<file path="src/rtl/rv_fifo_buffer.sv">
`default_nettype none
// ============================================================================
// Module   : rv_fifo_buffer
// Purpose  : Ready/valid elastic FIFO with occupancy, almost-full and flush.
// Revision : 1.0  initial release
// ============================================================================
module rv_fifo_buffer #(
   parameter int DATA_WIDTH        = 8,
   parameter int DEPTH             = 4,
   parameter int ALMOST_FULL_LEVEL = 3
) (
   input  logic                       clock_port,
   input  logic                       reset_port,
   input  logic [DATA_WIDTH-1:0]      input_port_data,
   input  logic                       input_port_valid,
   output logic                       input_port_ready,
   output logic [DATA_WIDTH-1:0]      output_port_data,
   output logic                       output_port_valid,
   input  logic                       output_port_ready,
   input  logic                       flush,
   output logic [$clog2(DEPTH+1)-1:0] level,
   output logic                       almost_full
);

   localparam int              c_CW   = $clog2(DEPTH+1);
   localparam int              c_PW   = $clog2(DEPTH);
   localparam logic [c_CW-1:0] c_FULL = c_CW'(DEPTH);
   localparam logic [c_CW-1:0] c_AF   = c_CW'(ALMOST_FULL_LEVEL);
   localparam logic [c_PW-1:0] c_LAST = c_PW'(DEPTH-1);

   logic [DATA_WIDTH-1:0] r_mem [DEPTH];
   logic [c_PW-1:0]       r_wr_ptr;
   logic [c_PW-1:0]       r_rd_ptr;
   logic [c_CW-1:0]       r_level;
   logic [c_CW-1:0]       w_level_nxt;
   logic                  r_in_ready;
   logic                  r_out_valid;
   logic                  r_almost_full;
   logic                  w_push;
   logic                  w_pop;

   // Pointer advance with explicit wrap so DEPTH need not be a power of two.
   function automatic logic [c_PW-1:0] f_inc(input logic [c_PW-1:0] p);
      return (p == c_LAST) ? '0 : p + 1'b1;
   endfunction

   assign w_push = input_port_valid & r_in_ready;
   assign w_pop  = output_port_ready & r_out_valid;

   always_comb begin
      w_level_nxt = r_level;
      if (flush)
         w_level_nxt = '0;
      else if (w_push && !w_pop)
         w_level_nxt = r_level + 1'b1;
      else if (w_pop && !w_push)
         w_level_nxt = r_level - 1'b1;
   end

   always_ff @(posedge clock_port or negedge reset_port) begin
      if (!reset_port) begin
         r_wr_ptr      <= '0;
         r_rd_ptr      <= '0;
         r_level       <= '0;
         r_in_ready    <= 1'b0;
         r_out_valid   <= 1'b0;
         r_almost_full <= 1'b0;
      end else begin
         if (flush) begin
            r_wr_ptr <= '0;
            r_rd_ptr <= '0;
         end else begin
            if (w_push) r_wr_ptr <= f_inc(r_wr_ptr);
            if (w_pop)  r_rd_ptr <= f_inc(r_rd_ptr);
         end
         // Flags are registered from the next level, so ready never depends on the sink.
         r_level       <= w_level_nxt;
         r_out_valid   <= (w_level_nxt != '0);
         r_in_ready    <= (w_level_nxt != c_FULL);
         r_almost_full <= (w_level_nxt >= c_AF);
      end
   end

   always_ff @(posedge clock_port) begin
      if (w_push && !flush)
         r_mem[r_wr_ptr] <= input_port_data;
   end

   assign input_port_ready  = r_in_ready;
   assign output_port_valid = r_out_valid;
   assign output_port_data  = r_mem[r_rd_ptr];
   assign level             = r_level;
   assign almost_full       = r_almost_full;

endmodule
`default_nettype wire

</file>
<file path="config.mk">
export PLATFORM = ihp-sg13g2
export DESIGN_NAME = rv_fifo_buffer
export DESIGN_NICKNAME = d
export VERILOG_FILES = /design/src/rtl/rv_fifo_buffer.sv
export SDC_FILE = /design/constraint.sdc
export NUM_CORES = 1
export LEC_CHECK = 0
export ABC_AREA = 0
export BUFFER_PORTS_ARGS = -buffer_cell sg13g2_buf_2
export CORE_ASPECT_RATIO = 1.5
export CORE_MARGIN = 18
export CORE_UTILIZATION = 61
export DETAILED_ROUTE_END_ITERATION = 10
export PLACE_DENSITY = 0.86
export REMOVE_ABC_BUFFERS = 1
export SLEW_MARGIN = 30
export SYNTH_ARGS = -nofsm -noshare
export SYNTH_HDL_FRONTEND = slang
export SYNTH_SLANG_ARGS = --single-unit
</file>
<file path="constraint.sdc">
create_clock -name clock_port -period 1.78 [get_ports clock_port]
set_input_delay 0.267 -clock clock_port [delete_from_list [all_inputs] [get_ports clock_port]]
set_output_delay 0.267 -clock clock_port [all_outputs]
set_load 0.03 [all_outputs]
</file>
[Yosys cells after proc, flatten, opt, wreduce, memory -nomap -nowiden]
Memories as Yosys holds them, arrays and structs flattened.
Index checks and enable logic that the tools add are counted.
Widths: inputs -> output; s select.
Word-level totals
  memory bits (writable): 32
  flip-flop bits (word level): 10
  input port bits: 13
  latch bits: 0
  memories kept: 1
  logic and storage cells: 37
  memory bits (read-only): 0
  output and inout bits: 14
Memories
  r_mem: depth 4, width 8, rd ports 1, clocked after Yosys merged registers in 0, wr ports 1, line 31  | logic [DATA_WIDTH-1:0] r_mem [DEPTH];
Cells by class
  $lt $le $gt $ge: 1
  add/subtract/negate cells: 4
  divide/modulo/power cells: 0
  multiply operators: 0
  equal/unequal tests: 3
  multiplexer cells: 11
  reductions and logical operators: 9
  bitwise operators: 2
  shifts and indexed selects: 0
Operator list (number)
  $mux 2: 6
  $mux 3: 3
  $add 2x1->2 const B: 2
  $eq 2x2->1 const B: 2
  $reduce_bool 2->1: 2
  $add 3x1->3 const B: 1
  $ge 3x2->1 const B: 1
  $logic_and 1x1->1: 3
  $logic_not 1->1: 3
  $ne 3x3->1 const B: 1
  $reduce_bool 3->1: 1
  $sub 3x1->3 const B: 1
  $and 1x1->1: 2
  $mux 1: 2

[Longest topological paths before layout]
Gate-level depths: netlist of the first run.
  depth after elaboration: 7
  depth in mapped cells: 5
  depth with buffers taken out: 4

[Worst setup path after synthesis of the first run]
Ideal clock, no wire load.
  path kind: register -> register
  start point: register r_in_ready (netlist: input_port_ready)
  end point: memory r_mem[0][0]
  data required time: 1658 ps
  period minus slack after synthesis: 1105 ps
  arrival: 983 ps
  buffers on the path: 0
  path slack: 675 ps
  library setup time: 122 ps
  stages on the path, launching flop included: 4
  cells stage by stage: dfrbpq_1 -> nand2_2 -> nor4_2 -> mux2_1
On the way
  longest elaborated chain between the ends: 4
RTL lines
  start, declared: line 36  | logic r_in_ready;
  start signal, assigned: line 79  | r_in_ready <= (w_level_nxt != c_FULL);
  $and 1x1->1: line 47  | assign w_push = input_port_valid & r_in_ready;
  $logic_and 1x1->1: line 85  | if (w_push && !flush)
  $mux 1: line 85
  $mux 1 (not written as such): line 86  | r_mem[r_wr_ptr] <= input_port_data;
  end, declared: line 31
No other way between the ends.

[Final worst setup path of the first run]
  start point: register r_rd_ptr[0]
  end point: output port output_port_data[4]
On the way
  longest elaborated chain between the ends: 1
RTL lines
  start, declared: line 33  | logic [c_PW-1:0] r_rd_ptr;
  start signal, assigned: line 74  | if (w_pop) r_rd_ptr <= f_inc(r_rd_ptr);
  $mem_v2 4x8
  end, declared: line 17  | output logic [DATA_WIDTH-1:0] output_port_data,
No other way between the ends.

==> impl_metrics.toml, run 1 <==
[clock_network]
clockBufferDepth = 2
cts_buffers = 9
cts_root_buf = "buf_4"
cts_tree = "built"
clock_sinks = 42
cts.repair.resized = 0
cts_hold_buf = 0
postCtsSetupRepairBufs = 0
clk_pin_slew_ns = 0.05
insertion_delay_ns = 0.23
htreeDepth = 3

[die]
die_w_um = 98.6
core_area_um2 = 5660
dieArea_um2 = 12800
rows = 24
num_io_pins = 27
nWellTaps = 0
initial_core_util = 0.634
die_h_um = 130

[routing]
via_count = 1351
first_iter_violations = 63
via_per_inst = 6.09
ant_nets = 0
wl_per_cell_um = 25.5
remaining_drc_errors = 0
drtPass1Iterations = 4
drt_wl_total_um = 5670

[cells_and_area]
syn_to_final_growth_pct = 18.4
fill_cells = 234
post-route-util = 0.751
antenna_cells = 0
fin_nets = 231
layout-drive-gt1-share = 0.189
fin_area_um2 = 4250
final_common_cell = "dfrbpq_1"
final_cell_mix = "dfrbpq_1 (42), mux2_1 (33), tiehi (32)"

[run]
maxCapViolations = 0

[sta]
drv_slew = 0
worst_pin_slew_ns = 0.501
hold_viol = 0
rsz0062_at_grt = "false"
setup_tns_ns = 0
slew_headroom = 0.800
skew_ns = 0.00400
min_period_ns = 1.38
drv_fanout = 0
finalCritPeriodShare = 0.774
fmax_mhz = 726
setup_violations = 0

[grt]
antenna_found_initial = 0
grt_pass1_vias = 1407
grt_pass1_wl_um = 9270
grt_usage = 0.0668
grt_max_degree = 9
gr-total-overflow = 0

[synth]
synth-main-ff-cell = "dfrbpq_1"
ys_seq_area_frac = 0.573
yosys_warnings = 1
netlist.area_leader.share = 0.573
syn-cell-area_um2 = 3590
synth_cells = 144
ys_top_cells_by_area = "dfrbpq_1 (57%), mux2_1 (17%), mux4_1 (8.5%)"
post_synth.cell_area_avg_um2 = 24.9
yosysTopAreaCell = "dfrbpq_1"
synth_cell_types = 29
ys_seq_elements = 42

[setup_path]
endpoint_kind = "output port"
critPathLaunchType = "flip-flop"
cp_max_fo = 6
required_ns = 1.51
worstSetupPathType = "reg -> out"
r2r_slack_ns = 0.60
crit_arrival_ns = 1.11

[pwr]
p_leak_nw = 112
ir_worst_vdd_mv = 5.57
power.total_w = 0.00259
power_density_nw_per_um2 = 609

[placement]
hpwlAfterDp_um = 4440
gp_congestion = 0.497
placed_area_um2 = 4090
io_buffers = 26

[status]
status = "finished clean"

[worst_hold_path]
holdCritPathClass = "in -> reg"
[cell usage after synthesis (all sizes together), types with 2 or more instances]
cell and count:
dfrbpq 42, mux2 33, nor2 9, buf 8, mux4 8, nand3 5
nor4 4, and2 3, inv 3, nand2 3, o21ai 3, xor2 3
a21o 2, a21oi 2, a221oi 2, a22oi 2, nand2b 2, nand4 2
xnor2 2
[final timing paths]
check / from / end / depth (start not counted)
setup reg to reg: r_wr_ptr[0] / r_mem[3][5] / 3
setup / recovery: r_rd_ptr[0] / output_port_data[4] / 3
hold / removal: input_port_data[6] / r_mem[0][6] / 2
min in group asynchronous: reset_port / level[0] / 1
max in group asynchronous: reset_port / level[1] / 2
hold reg to reg: r_mem[0][7] / r_mem[0][7] / 1
[kinds of logic after synthesis]
family | synth area share
flip-flops | 0.573
buffers and inverters | 0.0237
AND/OR/NAND/NOR | 0.0955
AO/OA/AOI/OAI | 0.0338
multiplexers | 0.252
XOR/XNOR | 0.0202
other | 0.00202
[state kept, by name, summed over array words and instances (netlist names)]
signal	flops
output_port_valid	1
input_port_ready	1
r_mem	32
r_wr_ptr	2
level	3
almost_full	1
r_rd_ptr	2
[final cells by class]
type | count | area, um^2 | share of cell area
clock inverter | 6 | 32.7 | 0.00768
clock buffer | 9 | 131 | 0.0307
inverter | 3 | 18.1 | 0.00427
timing repair buffer | 40 | 339 | 0.0798
multi-input combinational | 90 | 1440 | 0.339
tie | 32 | 232 | 0.0546
sequential | 42 | 2060 | 0.484
[power by group]
| part | internal (W) | switching [W] |
|---|---|---|
| combinational | 0.000262 | 0.000227 |
| sequential | 0.00160 | 0.0000943 |
| clock | 0.000196 | 0.000210 |
| total | 0.00206 | 0.000531 |
[metrics by stage]
step                      cells  setup slack, ns  hold slack [ns]
after floorplan             167            0.675            0.299
after global placement      207            0.585            0.308
after detailed placement    207            0.506            0.311
after CTS                   222            0.378            0.251
after global routing        222            0.310            0.243
final                       222            0.402            0.254
[critical path: stages, from the launching register on]
cell and delay [ns]:
dfrbpq_1 0.27, buf_2 0.23, mux4_1 0.27, buf_2 0.12
[routing by layer]
metal | GRT usage | up-vias | wire length, um
Metal1 | - | 692 | -
Metal2 | 0.188 | 610 | 3280
Metal3 | 0.0884 | 47 | 2170
Metal4 | 0.00110 | 2 | 210
Metal5 | 0 | - | 3
Power figures use the tool's default switching activity.
==> inputs of run 2 (changes only) <==
Settings changed: ABC_AREA 0 to 1, CORE_UTILIZATION 61 to 51, PLACE_DENSITY 0.86 to 0.77.
Clock period 1.78 ns to 1.1 ns, I/O delays scaled along.
==> run 2 against run 1 <==
  * Highest routed layer is now Metal4
  * Synthesized cell count grew 55%
  * Worst setup slack lost 0.38 ns
  * Utilization shrank 9.3 points
  * Clock skew grew 0.0028 ns
  * Die area grew 13%
  * Clock power grew 63%
  * Routed wire length grew 9.8%
  * Total power grew 84%
  * Sequential cell count is the same
  * Clock-buffer cell count is the same
  * Register-to-register slack lost 0.47 ns
==> impl_metrics.toml, run 2 <==
[pwr]
ir_worst_vdd_mv = 9.59
p_leak_nw = 164
power.total_w = 0.00476
power_density_nw_per_um2 = 1090

[routing]
via_per_inst = 5.42
ant_nets = 0
drtPass1Iterations = 4
metal3_wirelength_um = 2430
drt_wl_total_um = 6220
routed.top_layer = "Metal4"
drt-metal2-wl_um = 3520
wl_metal4_um = 273
first_iter_violations = 109
via_count = 1653
remaining_drc_errors = 0
wl_per_cell_um = 20.4

[sta]
worst_pin_slew_ns = 0.225
drv_slew = 0
min_period_ns = 1.08
rsz0062_at_grt = "true"
setup_tns_ns = 0
finalCritPeriodShare = 0.977
fin_ws_ns = 0.0248
fmax_mhz = 930
slew_headroom = 0.910
skew_ns = 0.00677
hold_viol = 0
drv_fanout = 0
setup_violations = 0

[die]
die_h_um = 139
nWellTaps = 0
initial_core_util = 0.537
die_w_um = 104
core_area_um2 = 6650
dieArea_um2 = 14500
num_io_pins = 27
rows = 26

[clock_network]
cts_tree = "built"
clockBufferDepth = 2
cts_root_buf = "buf_4"
htreeDepth = 3
insertion_delay_ns = 0.23
clk_pin_slew_ns = 0.05
clock_sinks = 42
cts_hold_buf = 0
cts_buffers = 9

[run]
maxCapViolations = 0

[grt]
grt_max_degree = 9
grt_usage = 0.0644
grt_pass1_vias = 1693
grt_pass1_wl_um = 10200
gr-total-overflow = 0
antenna_found_initial = 0

[cells_and_area]
syn_to_final_growth_pct = 22.5
antenna_cells = 0
largest_reg_flops = 32
regMostFlops = "r_mem"
final_common_cell = "nand2_1"
fin_area_um2 = 4380
final_cell_mix = "nand2_1 (60), dfrbpq_1 (40), o21ai_1 (33)"
fin_nets = 314
layout-drive-gt1-share = 0.203

[status]
status = "finished clean"

[setup_path]
crit_path_start = "r_rd_ptr[0]"
slowest_delay_ns = 0.25
reg2reg_depth = 6
critical_path.cell_chain = "buf_8 -> a21oi_1 -> a22oi_1 -> buf_2"
critPathLaunchType = "flip-flop"
worstSetupPathDepth = 4
cp_max_fo = 7
crit_arrival_ns = 0.91
timing.rr.start = "input_port_ready"
worst_r2r_endpoint = "r_mem[3][7]"
required_ns = 0.94
crit_end = "output_port_data[3]"
path_buf_inv = 2
path_delay_family = "flip-flops"
r2r_slack_ns = 0.13
endpoint_kind = "output port"
cp_slowest_cell = "dfrbpq_2"
worstSetupPathType = "reg -> out"

[synth]
synth_cell_types = 22
syn-cell-area_um2 = 3570
ys_seq_area_frac = 0.576
ys_top_cells_by_area = "dfrbpq_1 (58%), nand2_1 (13%), o21ai_1 (8.4%)"
post_synth.cell_area_avg_um2 = 16.0
synth-main-ff-cell = "dfrbpq_1"
yosys_warnings = 1
ys_seq_elements = 42
synth_cells = 223
netlist.area_leader.share = 0.576
yosysMostFrequentCell = "nand2_1"
yosysTopAreaCell = "dfrbpq_1"
synth_common_cells = "nand2_1 (64), dfrbpq_1 (42), o21ai_1 (33), a21oi_1 (20), inv_1 (14)"

[placement]
gp_congestion = 0.472
placed_area_um2 = 4070
place_ws_ns = 0.0862
io_buffers = 26
hpwlAfterDp_um = 4600

[worst_hold_path]
holdCritPathClass = "in -> reg"
run 2: cell types whose count changed after synthesis, moves of 3 or more:
cell,previous run,this run
a22oi_1,2,8
a21oi_1,2,20
nand2_2,1,4
o21ai_1,3,33
mux4_1,8,0
buf_2,1,6
inv_1,2,14
buf_1,6,2
nor4_2,4,0
nand3_1,5,8
mux2_1,33,0
and2_1,3,0
nand2_1,2,64
run 2: metrics by stage:
step | hold WS, ns | std cells | utilization
floorplan | 0.224 | 244 | -
global placement | 0.277 | 289 | 0.612
detailed placement | 0.282 | 289 | 0.612
CTS | 0.0951 | 304 | 0.645
global route | 0.0892 | 305 | 0.658
finish | 0.111 | 305 | 0.658
run 2: timing repair:
action | CTS | global route
setup endpoints to repair | 8 | 10
pin swaps | 0 | 8
gates resized for setup | 14 | 14
setup buffers | 0 | 1
run 2: cell families after synthesis:
group	count (synthesis)	share of synthesized area
other cells	1	0.00203
xor+xnor	3	0.0122
simple gates	90	0.195
flops	42	0.576
buf+inv	26	0.0564
compound gates	61	0.159
run 2: where the power goes:
group | internal [W] | switching [W]
Sequential | 0.00277 | 0.000208
Clock | 0.000317 | 0.000343
Combinational | 0.000458 | 0.000662
run 2: layer usage:
metal,global-route usage,vias up
Metal2,0.180,705
Metal3,0.0881,48
Metal5,0,-
Metal4,0,0
Metal1,-,900
run 2: final cells by class:
class,count,area (um^2)
timing repair buffer,46,483
fill,349,2280
sequential,42,2060
multi-input combinational,154,1330
clock buffer,9,131
clock inverter,6,32.7
tie,32,232
inverter,16,105
run 2: worst min path at each step:
stage	from	end	depth (start not counted)
final	flush	r_rd_ptr[1]	2
after global routing	reset_port	r_wr_ptr[1]	1
after CTS	flush	r_rd_ptr[1]	2
after detailed placement	r_mem[2][3]	r_mem[2][3]	2
after global placement	r_mem[1][2]	r_mem[1][2]	2
after floorplan	flush	r_rd_ptr[1]	1
==> inputs of run 3 (changes only) <==
Settings changed: SETUP_SLACK_MARGIN set to 0.5.
==> run 3 against run 2 <==
  * Final area rose by 14%
  * Non-clock buffer count rose by 19
  * First-iteration DRC count rose by 42%
  * Sequential cell count did not move
  * Sequential share of layout area fell by 5.8 points
  * Register-to-register slack got worse by 0.02 ns
  * Sequential power rose by 2%
  * Highest routed layer unchanged
  * Final cell count rose by 6.2%
==> impl_metrics.toml, run 3 (synthesis results as in run 2) <==
[grt]
antenna_found_initial = 0
grt_max_degree = 9
use_metal2 = 0.199
use_metal3 = 0.0962
grt_usage = 0.0716
grt-busiest-layer = "Metal2"
grt_pass1_wl_um = 11300
grtUsagemetal4 = 0.00396
gr-total-overflow = 0
grt_pass1_vias = 1821

[pwr]
p_leak_nw = 145
power.total_w = 0.00516
ir_worst_vdd_mv = 9.63
power_density_nw_per_um2 = 1030

[routing]
drtPass1Iterations = 4
first_iter_violations = 155
ant_nets = 0
via_per_inst = 5.63
wl_per_cell_um = 23.4
drt_wl_total_um = 7570
remaining_drc_errors = 0
via_count = 1825

[run]
maxCapViolations = 0

[die]
core_area_um2 = 6650
num_io_pins = 27
nWellTaps = 0
die_w_um = 104
dieArea_um2 = 14500
initial_core_util = 0.537
rows = 26
die_h_um = 139

[sta]
hold_viol = 0
setup_tns_ns = 0
fmax_mhz = 918
skew_ns = 0.00695
setup_violations = 0
drv_slew = 0
timing.hold.ws_ns = 0.114
slew_headroom = 0.906
drv_fanout = 0
worst_pin_slew_ns = 0.235
rsz0062_at_grt = "true"
min_period_ns = 1.09
finalCritPeriodShare = 0.990

[clock_network]
clk_pin_slew_ns = 0.05
htreeDepth = 3
clockBufferDepth = 2
cts_root_buf = "buf_4"
cts_tree = "built"
cts_buffers = 9
clock_sinks = 42
insertion_delay_ns = 0.23

[cells_and_area]
largest_reg_flops = 32
fin_nets = 333
final_cell_mix = "nand2_1 (42), dfrbpq_1 (35), o21ai_1 (33)"
syn_to_final_growth_pct = 40.2
final_common_cell = "nand2_1"
layout-drive-gt1-share = 0.361
fin_area_um2 = 5010
post-route-util = 0.753
antenna_cells = 0
regMostFlops = "r_mem"

[setup_path]
path_buf_inv = 2
slowest_delay_ns = 0.26
endpoint_kind = "output port"
required_ns = 0.94
crit_arrival_ns = 0.92
worstSetupPathType = "reg -> out"
critPathLaunchType = "flip-flop"
path_delay_family = "flip-flops"
cp_slowest_cell = "dfrbpq_2"
critical_path.cell_chain = "buf_8 -> a21oi_1 -> a22oi_1 -> buf_2"
cp_max_fo = 7

[placement]
hpwlAfterDp_um = 4600
io_buffers = 26
gp_congestion = 0.472
placed_area_um2 = 4070

[status]
status = "finished clean"

[worst_hold_path]
holdCritPathClass = "in -> async"
-- run 3: cell types whose count changed in the layout (fill, tap and decap cells not counted), sizes merged --
cell	change
buf	+19
-- run 3: repair_timing --
action,4_1_cts,5_1_grt
setup buffers,12,8
setup endpoints to repair,56,56
gates resized for setup,77,36
pin swaps,18,19
hold buffers,0,0
-- run 3: metal layers --
metal	wire length [um]	vias to the layer above	share of wire
Metal5	0	-	0
Metal4	483	0	0.064
Metal3	2740	86	0.36
Metal2	4340	803	0.57
Metal1	-	936	-
-- run 3: area by class of cell --
type                    instances  area (um^2)
clock buffers                   9          131
clock inverters                 6         32.7
fillers                       273         1640
inverters                      16          111
multi-input cells             154         1470
flip-flops and latches         42         2070
tie cells                      32          232
repair buffers                 65          962
-- run 3: worst paths after layout --
path / end / cells after the start / from / slack, ns
worst max-delay path: output_port_data[3] / 4 / r_rd_ptr[0] / 0.01
worst min-delay path: r_wr_ptr[1] / 1 / reset_port / 0.11
worst max register to register: output_port_valid / 8 / input_port_ready / 0.11
worst min register to register: r_mem[0][0] / 2 / r_mem[0][0] / 0.29
max in group asynchronous: r_rd_ptr[1] / 2 / reset_port / 0.69
min in group clock_port: level[1] / 2 / flush / 0.13
-- run 3: per-stage QoR --
step,instances,setup WS [ns]
after detailed placement,289,0.0862
after CTS,316,0.0411
after global routing,324,-0.0541
after floorplan,244,-0.000237
after global placement,289,0.119
final,324,0.0111
-- run 3: power breakdown --
part	switching (W)	internal, W
Clock	0.000354	0.000317
Combinational	0.000776	0.000680
Sequential	0.000256	0.00278
